## src/rtl/multicycle_control_unit_pkg.sv

```systemverilog
// Shared types for the multicycle control unit: FSM states, datapath mux selects,
// ALU operations, MIPS opcode/funct encodings and the instruction class record
// passed from the decoder to the FSM.
package multicycle_control_unit_pkg;

  localparam int unsigned OP_W    = 6;
  localparam int unsigned FN_W    = 6;
  localparam int unsigned WAIT_W  = 8;

  typedef enum logic [2:0] {FETCH, DECODE, EXEC, MEM, WB, HALT} cu_state_t;

  typedef enum logic [1:0] {PC_ADD4, PC_JUMP, PC_JR, PC_BRANCH} pcsrc_t;
  typedef enum logic [1:0] {ALUSRC_RDAT2, ALUSRC_SHAMT, ALUSRC_EXT} alusrc_t;
  typedef enum logic {EXT_ZERO, EXT_SIGN} extop_t;
  typedef enum logic [1:0] {WM_R31, WM_LUI, WM_DATA, WM_ALUOUT} wmux_t;
  typedef enum logic {ZSEL_EQ, ZSEL_NE} zero_sel_t;

  typedef enum logic [3:0] {
    ALU_SLL, ALU_SRL, ALU_ADD, ALU_SUB, ALU_AND,
    ALU_OR, ALU_XOR, ALU_NOR, ALU_SLT, ALU_SLTU
  } aluop_t;

  typedef enum logic [OP_W-1:0] {
    OP_RTYPE = 6'h00, OP_J    = 6'h02, OP_JAL  = 6'h03, OP_BEQ   = 6'h04,
    OP_BNE   = 6'h05, OP_ADDI = 6'h08, OP_ADDIU = 6'h09, OP_SLTI = 6'h0A,
    OP_SLTIU = 6'h0B, OP_ANDI = 6'h0C, OP_ORI  = 6'h0D, OP_XORI  = 6'h0E,
    OP_LUI   = 6'h0F, OP_LW   = 6'h23, OP_SW   = 6'h2B
  } opcode_t;

  typedef enum logic [FN_W-1:0] {
    FN_SLL = 6'h00, FN_SRL  = 6'h02, FN_JR  = 6'h08, FN_ADD = 6'h20,
    FN_ADDU = 6'h21, FN_SUB = 6'h22, FN_SUBU = 6'h23, FN_AND = 6'h24,
    FN_OR  = 6'h25, FN_XOR  = 6'h26, FN_NOR = 6'h27, FN_SLT = 6'h2A,
    FN_SLTU = 6'h2B
  } funct_t;

  // Instruction class flags the FSM sequences on.
  typedef struct packed {
    logic      is_branch;
    zero_sel_t zsel;
    logic      is_j;
    logic      is_jr;
    logic      is_lw;
    logic      is_sw;
    logic      is_trap_op;
    logic      rf_write;
  } iclass_t;

endpackage

```

## src/rtl/multicycle_control_unit_mc_decode.sv

```systemverilog
// Purely combinational instruction decode: static datapath controls, register
// selects, field extraction and instruction class for the FSM.
// Ports: instr in; alu_op, alu_src, ext_op, w_mux, pc_src, wsel, rsel1, rsel2,
// imm16, shamt, j_addr26, cls out.
module multicycle_control_unit_mc_decode
  import multicycle_control_unit_pkg::*;
#(
  parameter int unsigned WORD_W   = 32,
  parameter int unsigned REG_AW   = 5,
  parameter int unsigned LINK_REG = 31
) (
  input  logic [WORD_W-1:0] instr,
  output aluop_t            alu_op,
  output alusrc_t           alu_src,
  output extop_t            ext_op,
  output wmux_t             w_mux,
  output pcsrc_t            pc_src,
  output logic [REG_AW-1:0] wsel,
  output logic [REG_AW-1:0] rsel1,
  output logic [REG_AW-1:0] rsel2,
  output logic [15:0]       imm16,
  output logic [4:0]        shamt,
  output logic [25:0]       j_addr26,
  output iclass_t           cls
);

  opcode_t    op;
  funct_t     fn;
  logic [4:0] rs, rt, rd;

  assign op       = opcode_t'(instr[31:26]);
  assign fn       = funct_t'(instr[5:0]);
  assign rs       = instr[25:21];
  assign rt       = instr[20:16];
  assign rd       = instr[15:11];
  assign shamt    = instr[10:6];
  assign imm16    = instr[15:0];
  assign j_addr26 = instr[25:0];
  assign rsel1    = REG_AW'(rs);

  // Static decode; unknown opcodes/functs fall through as a non-writing NOP.
  always_comb begin
    alu_op  = ALU_ADD;
    alu_src = ALUSRC_EXT;
    ext_op  = EXT_SIGN;
    w_mux   = WM_ALUOUT;
    pc_src  = PC_ADD4;
    wsel    = REG_AW'(rt);
    rsel2   = '0;
    cls     = '0;
    unique case (op)
      OP_RTYPE: begin
        alu_src      = ALUSRC_RDAT2;
        wsel         = REG_AW'(rd);
        rsel2        = REG_AW'(rt);
        cls.rf_write = 1'b1;
        unique case (fn)
          FN_SLL:  begin alu_op = ALU_SLL; alu_src = ALUSRC_SHAMT; end
          FN_SRL:  begin alu_op = ALU_SRL; alu_src = ALUSRC_SHAMT; end
          FN_JR:   begin pc_src = PC_JR; cls.is_jr = 1'b1; cls.rf_write = 1'b0; end
          FN_ADD:  begin alu_op = ALU_ADD; cls.is_trap_op = 1'b1; end
          FN_ADDU: alu_op = ALU_ADD;
          FN_SUB:  begin alu_op = ALU_SUB; cls.is_trap_op = 1'b1; end
          FN_SUBU: alu_op = ALU_SUB;
          FN_AND:  alu_op = ALU_AND;
          FN_OR:   alu_op = ALU_OR;
          FN_XOR:  alu_op = ALU_XOR;
          FN_NOR:  alu_op = ALU_NOR;
          FN_SLT:  alu_op = ALU_SLT;
          FN_SLTU: alu_op = ALU_SLTU;
          default: cls.rf_write = 1'b0;
        endcase
      end
      OP_J:     begin pc_src = PC_JUMP; cls.is_j = 1'b1; end
      OP_JAL: begin
        pc_src       = PC_JUMP;
        w_mux        = WM_R31;
        wsel         = REG_AW'(LINK_REG);
        cls.rf_write = 1'b1;
      end
      OP_BEQ, OP_BNE: begin
        alu_op        = ALU_SUB;
        alu_src       = ALUSRC_RDAT2;
        rsel2         = REG_AW'(rt);
        pc_src        = PC_BRANCH;
        cls.is_branch = 1'b1;
        cls.zsel      = (op == OP_BNE) ? ZSEL_NE : ZSEL_EQ;
      end
      OP_ADDI:  begin cls.rf_write = 1'b1; cls.is_trap_op = 1'b1; end
      OP_ADDIU: cls.rf_write = 1'b1;
      OP_SLTI:  begin alu_op = ALU_SLT;  cls.rf_write = 1'b1; end
      OP_SLTIU: begin alu_op = ALU_SLTU; cls.rf_write = 1'b1; end
      OP_ANDI:  begin alu_op = ALU_AND; ext_op = EXT_ZERO; cls.rf_write = 1'b1; end
      OP_ORI:   begin alu_op = ALU_OR;  ext_op = EXT_ZERO; cls.rf_write = 1'b1; end
      OP_XORI:  begin alu_op = ALU_XOR; ext_op = EXT_ZERO; cls.rf_write = 1'b1; end
      OP_LUI:   begin w_mux = WM_LUI; ext_op = EXT_ZERO; cls.rf_write = 1'b1; end
      OP_LW:    begin w_mux = WM_DATA; cls.is_lw = 1'b1; cls.rf_write = 1'b1; end
      OP_SW:    begin rsel2 = REG_AW'(rt); cls.is_sw = 1'b1; end
      default:  ;
    endcase
  end

endmodule

```

## src/rtl/multicycle_control_unit.sv

```systemverilog
// Multicycle control unit: FETCH/DECODE/EXEC/MEM/WB sequencer with cache
// handshakes, overflow trap, sticky halt and memory-wait timeout.
// Ports: CLK, RST (async, active-high); instr, i_hit, d_hit, zero_f, overflow_f in;
// strobes i_ren, ir_wen, d_ren, d_wen, pc_wen, rf_wen; decoded controls pc_src,
// alu_op, alu_src, ext_op, w_mux, wsel, rsel1, rsel2, imm16, shamt, j_addr26;
// status halt, timeout, state.
module multicycle_control_unit
  import multicycle_control_unit_pkg::*;
#(
  parameter int unsigned       WORD_W      = 32,
  parameter int unsigned       REG_AW      = 5,
  parameter int unsigned       LINK_REG    = 31,
  parameter logic [WORD_W-1:0] HALT_INSTR  = WORD_W'(32'hFFFF_FFFF),
  parameter bit                OVF_TRAP_EN = 1'b1,
  parameter int unsigned       MEM_TIMEOUT = 255
) (
  input  logic              CLK,
  input  logic              RST,
  input  logic [WORD_W-1:0] instr,
  input  logic              i_hit,
  input  logic              d_hit,
  input  logic              zero_f,
  input  logic              overflow_f,
  output logic              i_ren,
  output logic              ir_wen,
  output logic              d_ren,
  output logic              d_wen,
  output logic              pc_wen,
  output pcsrc_t            pc_src,
  output aluop_t            alu_op,
  output alusrc_t           alu_src,
  output extop_t            ext_op,
  output wmux_t             w_mux,
  output logic [REG_AW-1:0] wsel,
  output logic [REG_AW-1:0] rsel1,
  output logic [REG_AW-1:0] rsel2,
  output logic              rf_wen,
  output logic [15:0]       imm16,
  output logic [4:0]        shamt,
  output logic [25:0]       j_addr26,
  output logic              halt,
  output logic              timeout,
  output cu_state_t         state
);

  localparam logic [WAIT_W-1:0] TO_LIM = WAIT_W'(MEM_TIMEOUT);

  cu_state_t         state_next;
  iclass_t           cls;
  pcsrc_t            dec_pc_src;
  logic              ovf_q;
  logic [WAIT_W-1:0] wait_cnt;
  logic [WAIT_W-1:0] wait_inc;
  logic              to_reached;
  logic              waiting;
  logic              to_set;
  logic              taken;
  logic              trap;

  multicycle_control_unit_mc_decode #(
    .WORD_W  (WORD_W),
    .REG_AW  (REG_AW),
    .LINK_REG(LINK_REG)
  ) u_decode (
    .instr   (instr),
    .alu_op  (alu_op),
    .alu_src (alu_src),
    .ext_op  (ext_op),
    .w_mux   (w_mux),
    .pc_src  (dec_pc_src),
    .wsel    (wsel),
    .rsel1   (rsel1),
    .rsel2   (rsel2),
    .imm16   (imm16),
    .shamt   (shamt),
    .j_addr26(j_addr26),
    .cls     (cls)
  );

  assign taken  = (cls.zsel == ZSEL_EQ) ? zero_f : !zero_f;
  assign pc_src = (cls.is_branch && !taken) ? PC_ADD4 : dec_pc_src;
  assign trap   = OVF_TRAP_EN && ovf_q && cls.is_trap_op;

  // The count that this wait cycle would reach; a hit on that cycle wins.
  assign wait_inc   = wait_cnt + WAIT_W'(1);
  assign to_reached = (MEM_TIMEOUT != 0) && (wait_inc == TO_LIM);

  // Next state and strobes; all strobes are forced low while reset is held.
  always_comb begin
    state_next = state;
    i_ren      = 1'b0;
    ir_wen     = 1'b0;
    d_ren      = 1'b0;
    d_wen      = 1'b0;
    pc_wen     = 1'b0;
    rf_wen     = 1'b0;
    waiting    = 1'b0;
    to_set     = 1'b0;
    unique case (state)
      FETCH: begin
        i_ren = 1'b1;
        if (i_hit) begin
          ir_wen     = 1'b1;
          state_next = DECODE;
        end else begin
          waiting = 1'b1;
          if (to_reached) begin
            to_set     = 1'b1;
            state_next = HALT;
          end
        end
      end
      DECODE: state_next = (instr == HALT_INSTR) ? HALT : EXEC;
      EXEC: begin
        if (cls.is_branch || cls.is_j || cls.is_jr) begin
          pc_wen     = 1'b1;
          state_next = FETCH;
        end else if (cls.is_lw || cls.is_sw) begin
          state_next = MEM;
        end else begin
          state_next = WB;
        end
      end
      MEM: begin
        d_ren = cls.is_lw;
        d_wen = cls.is_sw;
        if (d_hit) begin
          if (cls.is_lw) begin
            state_next = WB;
          end else begin
            pc_wen     = 1'b1;
            state_next = FETCH;
          end
        end else begin
          waiting = 1'b1;
          if (to_reached) begin
            to_set     = 1'b1;
            state_next = HALT;
          end
        end
      end
      WB: begin
        if (trap) begin
          state_next = HALT;
        end else begin
          rf_wen     = cls.rf_write;
          pc_wen     = 1'b1;
          state_next = FETCH;
        end
      end
      HALT:    ;
      default: state_next = FETCH;
    endcase
    if (RST) begin
      i_ren  = 1'b0;
      ir_wen = 1'b0;
      d_ren  = 1'b0;
      d_wen  = 1'b0;
      pc_wen = 1'b0;
      rf_wen = 1'b0;
    end
  end

  // State register.
  always_ff @(posedge CLK or posedge RST) begin
    if (RST) state <= FETCH;
    else     state <= state_next;
  end

  // Wait counter, captured overflow, sticky halt and timeout.
  always_ff @(posedge CLK or posedge RST) begin
    if (RST) begin
      wait_cnt <= '0;
      ovf_q    <= 1'b0;
      halt     <= 1'b0;
      timeout  <= 1'b0;
    end else begin
      wait_cnt <= waiting ? wait_inc : '0;
      if (state == EXEC)      ovf_q   <= overflow_f;
      if (state_next == HALT) halt    <= 1'b1;
      if (to_set)             timeout <= 1'b1;
    end
  end

endmodule

```

## config.mk

```make
export PLATFORM = asap7
export DESIGN_NAME = multicycle_control_unit
export DESIGN_NICKNAME = d
export VERILOG_FILES = /design/src/rtl/multicycle_control_unit_pkg.sv /design/src/rtl/multicycle_control_unit_mc_decode.sv /design/src/rtl/multicycle_control_unit.sv
export SDC_FILE = /design/constraint.sdc
export NUM_CORES = 1
export LEC_CHECK = 0
export BUFFER_PORTS_ARGS = -buffer_cell BUFx2_ASAP7_75t_R
export CORE_AREA = 2 2 10.1 10.3
export CORNER = BC
export CTS_BUF_LIST = BUFx8_ASAP7_75t_R BUFx16f_ASAP7_75t_R
export CTS_CLUSTER_SIZE = 24
export DETAILED_ROUTE_END_ITERATION = 8
export DIE_AREA = 0 0 12.1 12.3
export HOLD_SLACK_MARGIN = 8.0
export PLACE_DENSITY_LB_ADDON = 0.2
export SLEW_MARGIN = 20
export SYNTH_ARGS = -nofsm -noshare
export SYNTH_HDL_FRONTEND = slang
export SYNTH_SLANG_ARGS = --single-unit
```

## constraint.sdc

```tcl
# times in ps, capacitances in fF
create_clock -name CLK -period 510 [get_ports CLK]
set_clock_uncertainty 15 [all_clocks]
set_input_delay 25.5 -clock CLK [delete_from_list [all_inputs] [get_ports CLK]]
set_output_delay 25.5 -clock CLK [all_outputs]
set_load 2 [all_outputs]
```

# [Word-level counts from Yosys, hierarchy flattened]
# Cells that the tools add are included.
# Widths: inputs -> output; s select.
[totals] output_inout_bits=84 elab_cells=117 reg_bits=14 inputBits=38
[op_classes] n_eq_ne=34 n_reduce_logical=19 add_sub_neg=1 n_mux=58
[ops] cell="$eq 6x6->1 const B" n=12
[ops] cell="$eq 6x4->1 const B" n=9
[ops] cell="$pmux 4 s9" n=1
[ops] cell="$mux 1" n=33
[ops] cell="$eq 32x32->1 const B" n=1
[ops] cell="$pmux 4 s7" n=1
[ops] cell="$mux 3" n=8
[ops] cell="$eq 6x2->1 const B" n=3
[ops] cell="$pmux 3 s6" n=1
[ops] cell="$eq 6x3->1 const B" n=2
[ops] cell="$logic_not 6->1" n=2
[ops] cell="$pmux 2 s3" n=2
[ops] cell="$reduce_or 12->1" n=1
[ops] cell="$pmux 5 s2" n=1
[ops] cell="$reduce_or 10->1" n=1
[ops] cell="$reduce_or 2->1" n=5
[ops] cell="$eq 3x3->1 const B" n=3
[ops] cell="$add 8x1->8 const B" n=1
[ops] cell="$eq 8x8->1 const B" n=1
[ops] cell="$mux 8" n=1
[ops] cell="$pmux 1 s2" n=4
[ops] cell="$reduce_or 4->1" n=2
[ops] cell="$eq 3x2->1 const B" n=2
[ops] cell="$mux 2" n=3
[ops] cell="other kinds (8)" n=12

# [Logic depth before layout (Yosys ltp)]
# Gate-level depths: netlist (run 1).
[logic_depth] depth_word=8 ltp_mapped=7 depth_no_buf=5

# [By module]
# From an unflattened synthesis (run 1), not the netlist that was laid out.
[hier_totals] cells_unflattened=258 area_unflattened_um2=26.783
[by_module_without_submodules] mod="multicycle_control_unit" instances=1 area_each_um2=13.866 cells_per_inst=107 seq_area_each_um2=5.307
[by_module_without_submodules] mod="multicycle_control_unit_mc_decode" instances=1 area_each_um2=12.918 cells_per_inst=151 seq_area_each_um2=0.000

# [Worst setup path after synthesis (run 1)]
# No wires, ideal clock.
[synth_path] kind="register to register" from="register wait_cnt[2]" to="register halt" t_required_ps=480.3 n_path_buf=1 synth_period_minus_slack_ps=208.3 setup_time_ps=14.7 path_slack_ps=301.7 stages_incl_launch_ff=7 arrival_time_ps=178.6 cell_sequence="DFFASRHQNx1 OR4x1 OR5x1 BUFx2 AOI221x1 AO211x2 AO211x2"
[synth_between] elab_chain_cells=6 word_cells_on_any_way=7 cone_classes="add/sub (1); eq/ne (2); mux (4)"
[synth_rtl] element="start: declaration" line_no="multicycle_control_unit.sv:52" source="logic [WAIT_W-1:0] wait_cnt;"
[synth_rtl] element="start signal: assignment" line_no="multicycle_control_unit.sv:178" source="wait_cnt <= waiting ? wait_inc : '0;"
[synth_rtl] element="$add 8x1->8 (*)" line_no="multicycle_control_unit.sv:85" source="assign wait_inc = wait_cnt + WAIT_W'(1);"
[synth_rtl] element="$eq 8x8->1 (*)" line_no="multicycle_control_unit.sv:86" source="assign to_reached = (MEM_TIMEOUT != 0) && (wait_inc == TO_LIM);"
[synth_rtl] element="$mux 3 (*)" line_no="multicycle_control_unit.sv:107, multicycle_control_unit.sv:136"
[synth_rtl] element="$mux 3 (on tied branches)" line_no="multicycle_control_unit.sv:127, multicycle_control_unit.sv:102"
[synth_rtl] element="$pmux 3 s6 (*)" line_no="multicycle_control_unit.sv:99" source="unique case (state)"
[synth_rtl] element="$eq 3x3->1 (*)" line_no="multicycle_control_unit.sv:180" source="if (state_next == HALT) halt <= 1'b1;"
[synth_rtl] element="end signal: assignment" line_no="multicycle_control_unit.sv:175" source="halt <= 1'b0;"
[synth_rtl] element="end signal: assignment" line_no="multicycle_control_unit.sv:180"
[synth_rtl] element="end: declaration" line_no="multicycle_control_unit.sv:41" source="output logic halt,"
# Every way passes the cells marked *; elsewhere a longest branch is shown, timed or not.
# A chain may end at the register's enable or synchronous reset.

# [Worst setup path in the final report (run 1)]
[layout_path] from="register state[2]" to="output port d_wen"
[layout_between] elab_chain_cells=3
[layout_rtl] element="start: declaration" line_no="multicycle_control_unit.sv:43" source="output cu_state_t state"
[layout_rtl] element="start signal: assignment" line_no="multicycle_control_unit.sv:167" source="else state <= state_next;"
[layout_rtl] element="$eq 3x2->1" line_no="multicycle_control_unit.sv:99"
[layout_rtl] element="$mux 1" line_no="multicycle_control_unit.sv:99"
[layout_rtl] element="$mux 1" line_no="multicycle_control_unit.sv:154" source="if (RST) begin"
[layout_rtl] element="end: declaration" line_no="multicycle_control_unit.sv:27" source="output logic d_wen,"
# No other way between the ends.

==> impl_metrics.csv, run 1 <==
group,metric,value,unit
route,first_iter_violations,85,
logic_synthesis,ys_seq_elements,14,
logic_synthesis,synth_cells,232,
pwr,vdd_drop_max,0.00130,V
logic_synthesis,synth_area_leaders,"DFFASRHQNx1 21%, BUFx2 16%, AND2x2 7.6%, AND3x1 3.8%, INVx1 3.8%",
pwr,pwr_density_cell,6660,nW/um^2
die,core-area,65.2,sq um
die,num_io_pins,122,
run,maxCapViolations,0,
route,drtPass1Iterations,4,
critical_path,crit_arrival,192,ps
clocking,cts_buffers,3,
route,routed_wl,839,um
clocking,post-cts-setup-buffer-count,0,
logic_synthesis,seq_area_frac_synth,0.211,
die,dieArea,149,sq um
clocking,cts_root_buf,"BUFx8",
placed_design,pre_cts_slack,286,ps
pwr,power_frac_seq,0.261,
critical_path,critical_path_peak_fanout,5,
global_routing,grt-ovfl-total,0,
critical_path,crit_required,470,ps
logic_synthesis,ys.flop_type,"DFFASRHQNx1",
pwr,leakage,0.0189,uW
timing,rsz0062_at_grt,"no",
finish,multi_input_area,14.3,sq um
clocking,clkLatencyLatePin,33,ps
timing,setup_slack,278,ps
timing,finalCritPeriodShare,0.455,
die,fp.dieW,12.1,um
clocking,clock_sinks,14,
logic_synthesis,yosysTopAreaCellShare,0.211,
clocking,htree_levels,1,
timing,worstMarginPinSlew,97.0,ps
pwr,swShare,0.403,
logic_synthesis,syn-cell-area,25.2,sq um
timing,period_needed,232,ps
logic_synthesis,syn_area_per_cell,0.109,sq um
die,start_util,0.386,
global_routing,grt_pass1_wl,1260,um
global_routing,grt_usage,0.0657,
finish,drive_above_1_share,0.573,
outcome,status,"complete, no violations",
critical_path,r2r-start,"wait_cnt[2]",
finish,fill_cells,405,
timing,fmax,4300,MHz
critical_path,crit_path_start,"state[2]",
global_routing,grt_max_degree,17,
pwr,p_comb_frac,0.507,
clocking,clk_pin_slew_worst_paths,10,ps
timing,tns,0,ps
die,row_count,30,
pwr,power_switching,87.9,uW
logic_synthesis,yosysUniqueCellTypes,38,
timing,setup_violations,0,
pwr,total_power,218,uW
logic_synthesis,yosysTopAreaCell,"DFFASRHQNx1",
die,fp.dieH,12.3,um
clocking,ctsResizeCount,0,
finish,nNetsFinal,353,
min_path,hp-class,"primary input to register",
finish,final_common_cell,"BUFx2",
critical_path,cp-end-kind,"output port",
route,drtAntennaViolNets,0,
finish,regArea,5.31,sq um
timing,hold_violations,0,
route,avgRoutedWirePerCell,2.24,um
timing,slew_viol_final,0,
placed_design,place_congestion,0.574,
placed_design,dp_hpwl,738,um
placed_design,port_buffers,121,
pwr,intPower,130,uW
global_routing,grt_pass1_vias,2255,
finish,syn_to_final_growth,30.1,%
logic_synthesis,synth_warnings,1,
finish,antenna_cells,0,
route,drcViolationCount,0,
critical_path,critPathLaunchType,"register",
clocking,cts_tree,"built",
timing,slew_headroom,0.697,
pwr,power_frac_clock,0.232,
clocking,clockBufferDepth,2,
route,vias,2402,
critical_path,crit_type,"register to output port",
route,via_per_inst,6.42,
min_path,min-delay-start,"d_hit",
finish,final_cell_mix,"124 x BUFx2, 22 x INVx1, 22 x AND2x2, 14 x DFFASRHQNx1, 14 x TIEHIx1",
logic_synthesis,async_flop_share,1.00,
[power groups by stage]
stage	sequential [uW]	clock, uW	combinational (uW)
6_report	56.9	50.5	111
2_1_floorplan	52.8	0	87.5
3_5_place_dp	57.8	0	111
3_3_place_gp	57.4	0	110
4_1_cts	57.1	50.7	112
5_1_grt	57.6	52.1	116
[area by class of cell]
| class | count | area share |
|---|---|---|
| Multi-Input combinational cell | 134 | 0.435 |
| Timing Repair Buffer | 124 | 0.276 |
| Sequential cell | 14 | 0.162 |
| Tap cell | 60 | 0.0534 |
| Inverter | 24 | 0.0329 |
| Clock buffer | 4 | 0.0214 |
| Tie cell | 14 | 0.0187 |
[sequential cells by signal, summed over array words and instances (netlist names)]
signal	flops
wait_cnt	8
state	3
halt	1
ovf_q	1
timeout	1
[per-stage QoR]
step | area, sq um | utilization | std cells | hold slack (ps)
2_1_floorplan | 25.7 | - | 245 | 15.4
3_3_place_gp | 31.8 | 0.488 | 367 | 22.0
3_5_place_dp | 31.8 | 0.488 | 367 | 22.6
4_1_cts | 32.7 | 0.502 | 374 | 13.1
5_1_grt | 32.7 | 0.502 | 374 | 14.5
6_report | 32.7 | 0.502 | 374 | 13.2
[cell usage after synthesis (2+ instances only)]
library cell,count
NAND2x1,8
INVx2,2
XOR2x2,4
AND5x1,3
OR3x1,11
INVx1,22
OR2x2,4
NOR2x1,10
AND4x1,6
AO21x1,6
AO221x1,6
BUFx6f,2
OR4x1,2
OA21x2,3
OR5x1,4
OR4x2,2
AO211x2,2
BUFx2,56
AND4x2,2
AO32x1,5
DFFASRHQNx1,14
OR3x2,2
OA211x2,5
AND2x2,22
AND3x1,11
OAI21x1,6
[critical path: stages, from the launching register on]
cell and delay [ps]:
DFFASRHQNx1 58, INVx2 16, OR3x2 35, NOR2x1 12, AND3x1 19, BUFx2 16
[worst paths after layout]
path / endpoint / slack (ps) / depth (start not counted)
setup / recovery: d_wen / 278 / 5
hold / removal: wait_cnt[3] / 13 / 3
setup reg to reg: halt / 293 / 5
hold reg to reg: timeout / 22 / 1
max in group asynchronous: halt / 445 / 3
min in group asynchronous: wait_cnt[6] / 17 / 3
[what timing repair did]
action | 4_1_cts | 5_1_grt
endpoints found under the hold margin | 15 | 0
hold buffers | 3 | 0
endpoints found under the setup margin | 0 | 0
[cells by family (layout without fill, tap and decap cells)]
logic type      Yosys count  after routing  synth area share
simple gates             92             92             0.350
other cells               1             14           0.00174
buf+inv                  83            152             0.221
compound gates           38             38             0.191
flops                    14             14             0.211
xor+xnor                  4              4            0.0255
[routing by layer]
metal  up-vias  track usage  wire length (um)
M7           -            0                 0
M4          89       0.0246                70
M2        1221        0.125               287
M3         187        0.134               408
M6           0            0                 0
M1         905            -                 -
M5           0       0.0361                72
No activity file was read; power rests on OpenSTA's default activity.
==> run 2, diff against run 1 <==
clock period = 205 ps   (was 510 ps; I/O delays follow)
==> run 2 against run 1 <==
- highest routed layer unchanged
- cell count increased by 8.6%
- cell area increased by 8.4%
- sequential cell count unchanged
- total power increased to 2.8 times the previous value
- critical path type unchanged
- core utilization increased by 4.2 points
==> impl_metrics.csv, run 2 (same netlist as run 1, synthesis figures left out) <==
group,metric,value,unit
global_routing,grt-ovfl-total,0,
placed_design,dp.cells,384,
route,routed_wl,857,um
route,first_iter_violations,118,
critical_path,cp_top_family,"flip-flops",
die,dieArea,149,sq um
finish,final_cell_mix,"130 x BUFx2, 26 x BUFx3, 22 x AND2x2, 21 x INVx1",
critical_path,cp-end-kind,"output port",
finish,reg.largest.list,"wait_cnt (8), state (3)",
critical_path,worstPathCellList,"AND2x2, AOI22x1, NOR3x1, OA21x2, BUFx2",
route,avgRoutedWirePerCell,2.11,um
critical_path,crit_required,180,ps
route,drtAntennaViolNets,0,
outcome,status,"complete, no violations",
global_routing,grt.busiest_layer,"M3",
finish,final_common_cell,"BUFx2",
placed_design,dp_hpwl,729,um
timing,worstMarginPinSlew,40.1,ps
global_routing,grt_max_degree,11,
finish,fill_cells,384,
clocking,htree_levels,1,
clocking,cts_root_buf,"BUFx8",
timing,slew_viol_final,0,
pwr,total_power,603,uW
timing,fmax,4970,MHz
min_path,hp-class,"primary input to register",
global_routing,grt_usage,0.0656,
placed_design,place_congestion,0.573,
finish,top_register,"wait_cnt",
critical_path,slowest_stage,"DFFASRHQNx1",
die,core-area,65.2,sq um
critical_path,worst-path-buf-inv,1,
route,vias,2589,
die,fp.dieH,12.3,um
finish,final_util,0.545,
clocking,cts_buffers,3,
critical_path,crit_arrival,176,ps
timing,hold_ws,8.86,ps
finish,syn_to_final_growth,40.9,%
clocking,cts_tree,"built",
timing,period_needed,201,ps
critical_path,critPathLaunchType,"register",
timing,rsz0062_at_grt,"yes",
global_routing,grt_use_m3,0.132,
global_routing,grt_pass1_wl,1270,um
die,row_count,30,
clocking,clock_sinks,14,
route,via_per_inst,6.38,
global_routing,grt_util_m4,0.0267,
timing,finalCritPeriodShare,0.982,
finish,nNetsFinal,385,
pwr,leakage,0.0225,uW
finish,largest_reg_flops,8,
clocking,clkLatencyLatePin,33,ps
global_routing,grt_pass1_vias,2342,
clocking,clk_pin_slew_worst_paths,10,ps
placed_design,pre_cts_slack,2.37,ps
critical_path,slowest_delay,54,ps
timing,setup_slack,3.69,ps
timing,slew_headroom,0.875,
global_routing,gr-usage-m2,0.128,
finish,antenna_cells,0,
die,start_util,0.386,
route,drtPass1Iterations,2,
timing,hold_violations,0,
critical_path,critical_path_peak_fanout,5,
pwr,vdd_drop_max,0.00458,V
finish,stdcell_count,406,
critical_path,crit_type,"register to output port",
finish,drive_above_1_share,0.618,
route,drcViolationCount,0,
timing,setup_violations,0,
placed_design,port_buffers,121,
pwr,pwr_density_cell,17000,nW/um^2
clocking,clockBufferDepth,2,
die,fp.dieW,12.1,um
run,maxCapViolations,0,
die,num_io_pins,122,
==> run 2: cell types whose count changed in the layout (fill, tap and decap cells not counted) <==
cell,before,now
BUFx3,0,26
BUFx2,124,130
OR5x2,0,1
INVx2,2,3
OR5x1,4,3
INVx1,22,21
==> run 2: layout make-up <==
| class | instances | area, sq um | share of cell area |
|---|---|---|---|
| inverters | 24 | 1.09 | 0.0308 |
| clock buffers | 4 | 0.700 | 0.0197 |
| well taps | 60 | 1.75 | 0.0493 |
| tie cells | 14 | 0.612 | 0.0173 |
| repair buffers | 156 | 11.8 | 0.331 |
| multi-input cells | 134 | 14.3 | 0.402 |
| flip-flops and latches | 14 | 5.31 | 0.150 |
==> run 2: worst paths after layout <==
check                             from           to  slack [ps]  cells past startpoint
max reg2reg                wait_cnt[6]         halt           4                      5
min in group asynchronous          RST  wait_cnt[2]          15                      5
max                           state[0]       pc_wen           4                      5
max in group asynchronous          RST     state[1]         143                      5
min reg2reg                    timeout      timeout          23                      1
min                              d_hit      timeout           9                      5
==> run 2: routing by layer <==
layer | vias to the layer above | wire (um)
M1 | 969 | -
M5 | 0 | 67
M3 | 212 | 408
M2 | 1322 | 294
M4 | 86 | 86
M6 | 0 | 0
M7 | - | 0
==> run 2: metrics by stage <==
step	instance area, sq um	TNS (ps)
2_1_floorplan	25.8	-0.507
3_3_place_gp	33.3	0
3_5_place_dp	33.3	0
4_1_cts	34.8	0
5_1_grt	35.5	-1.77
6_report	35.5	0
==> run 2: worst register-to-register path, stage by stage, from the launching register on <==
cell	delay (ps)
DFFASRHQNx1	42
OR4x1	27
OR5x2	48
AOI221x1	15
AO211x2	21
AO211x2	20
==> run 2: repair_timing <==
| action | in CTS | in global routing |
|---|---|---|
| hold endpoints to repair | 25 | 0 |
| gates resized for setup | 0 | 2 |
| pin swaps | 0 | 4 |
| hold buffers | 9 | 0 |
| endpoints found under the setup margin | 3 | 4 |
| setup buffers | 2 | 7 |
==> run 2: where the power goes <==
part	internal, uW	switching (uW)	total [uW]
clock	87.9	37.9	126
sequential	106	21.1	127
combinational	176	175	351
total	369	234	603
==> run 3, diff against run 2 <==
PLACE_DENSITY = 0.86   (was unset)
PLACE_DENSITY_LB_ADDON = unset   (was 0.2)
==> run 3 against run 2 <==
- clock power about the same
- total power fell by 2.0%
- count of clock-buffer cells in the layout stayed put
- die area stayed put
- via count shrank 0.58%
- global-route usage up 0.15 points
- worst hold slack gained 1.1 ps
- critical path depth is the same
- wire length up 0.93%
- non-clock buffer count is 5 lower
- sequential cell count unchanged
- maximum frequency decreased by 1.6%
==> impl_metrics.csv, run 3 (same netlist as run 1, synthesis figures left out) <==
group,metric,value,unit
outcome,status,"complete, no violations",
finish,largest_reg_flops,8,
critical_path,slowest_stage,"OR5x1",
timing,finalCritPeriodShare,0.998,
timing,hold_violations,0,
min_path,min-delay-start,"d_hit",
finish,final_common_cell,"BUFx2",
finish,drive_above_1_share,0.610,
finish,final_cell_mix,"130 x BUFx2, 22 x AND2x2, 21 x INVx1, 20 x BUFx3",
finish,reg.largest.list,"wait_cnt (8), state (3)",
timing,period_needed,205,ps
route,avgRoutedWirePerCell,2.16,um
critical_path,critPathLaunchType,"register",
clocking,htree_levels,1,
global_routing,grt_pass1_vias,2354,
clocking,cts_root_buf,"BUFx8",
global_routing,grt_max_degree,11,
route,drtPass1Iterations,4,
placed_design,place_congestion,0.568,
critical_path,crit_arrival,209,ps
pwr,vdd_drop_max,0.00495,V
min_path,hp-class,"primary input to register",
finish,final_util,0.538,
finish,nNetsFinal,380,
global_routing,grt_pass1_wl,1310,um
timing,rsz0062_at_grt,"yes",
die,row_count,30,
die,core-area,65.2,sq um
finish,syn_to_final_growth,39.4,%
clocking,clkLatencyLatePin,33,ps
timing,fmax,4890,MHz
timing,setup_violations,0,
clocking,cts_buffers,3,
finish,finalInstanceArea,35.1,sq um
global_routing,grt_usage,0.0671,
route,via_per_inst,6.42,
critical_path,worst_path_most_repeated_cell,"AO211x2",
timing,slew_headroom,0.868,
placed_design,port_buffers,121,
route,drtAntennaViolNets,0,
critical_path,worst-path-buf-inv,0,
placed_design,place_area,33.1,sq um
run,maxCapViolations,0,
finish,antenna_cells,0,
global_routing,grt-ovfl-total,0,
critical_path,crit_path_start,"wait_cnt[7]",
die,start_util,0.386,
die,dieArea,149,sq um
placed_design,dp_hpwl,748,um
finish,top_register,"wait_cnt",
route,vias,2574,
route,routed_wl,865,um
clocking,cts_tree,"built",
pwr,pwr_density_cell,16900,nW/um^2
critical_path,cp_top_family,"simple AND/OR/NAND/NOR gates",
critical_path,critical_path_peak_fanout,4,
critical_path,crit_required,210,ps
critical_path,crit_type,"register to register",
die,num_io_pins,122,
critical_path,cp-end-kind,"register",
route,drcViolationCount,0,
timing,worstMarginPinSlew,42.4,ps
pwr,leakage,0.0219,uW
critical_path,slowest_delay,45,ps
die,fp.dieW,12.1,um
critical_path,r2r-start,"wait_cnt[7]",
critical_path,worstPathCellList,"OR4x1, OR5x1, AOI221x1, AO211x2, AO211x2",
clocking,clk_pin_slew_worst_paths,10,ps
die,fp.dieH,12.3,um
route,first_iter_violations,22,
clocking,clock_sinks,14,
timing,slew_viol_final,0,
clocking,clockBufferDepth,2,
run 3: changes by cell type in the layout (fill, tap and decap cells not counted), sizes merged:
cell  before  now
BUF      160  155
run 3: area by class of cell:
| class | count | area (sq um) |
|---|---|---|
| fillers | 377 | 30.1 |
| multi-input cells | 134 | 14.3 |
| repair buffers | 151 | 11.4 |
| flip-flops and latches | 14 | 5.31 |
| well taps | 60 | 1.75 |
| inverters | 24 | 1.09 |
| clock buffers | 4 | 0.700 |
| tie cells | 14 | 0.612 |
run 3: worst min-delay path, stage by stage:
cell and delay (ps):
BUFx2 10, BUFx2 17, OAI21x1 14, AND2x2 16
run 3: what timing repair did:
action	in CTS	in global routing
pin swaps	1	4
hold buffers	9	0
gates resized for setup	0	1
endpoints found under the hold margin	25	0
setup endpoints to repair	5	2
setup buffers	4	2
run 3: final timing paths:
check	end	slack, ps	depth (start not counted)
worst min register to register	timeout	23	1
min in group asynchronous	state[0]	11	5
worst max register to register	halt	0.4	5
worst min-delay path	wait_cnt[0]	10	4
max in group asynchronous	wait_cnt[1]	148	5
worst max-delay path	halt	0.4	5
run 3: metrics by stage:
stage	total power (uW)	setup WS, ps	TNS (ps)	hold slack [ps]	instances
2_1_floorplan	349	-0.507	-0.507	0.134	245
3_3_place_gp	431	2.95	0	8.87	382
3_5_place_dp	436	-0.326	-0.326	8.77	382
4_1_cts	586	0.148	0	9.62	399
5_1_grt	611	-3.12	-3.12	11.3	401
6_report	591	0.437	0	9.91	401
run 3: metal layers:
layer / wire, um / global-route usage / part of all wire / vias to the layer above
M7: 0 / 0 / 0 / -
M6: 0 / 0 / 0 / 0
M5: 66 / 0.0314 / 0.076 / 0
M4: 115 / 0.0312 / 0.13 / 80
M3: 411 / 0.136 / 0.48 / 244
M2: 271 / 0.128 / 0.31 / 1291
M1: - / - / - / 959
run 3: power by group:
part	switching [uW]	leakage [uW]	internal (uW)
combinational	175	0.0198	168
sequential	18.6	0.00152	106
clock	36.5	0.000609	87.9
total	230	0.0219	361
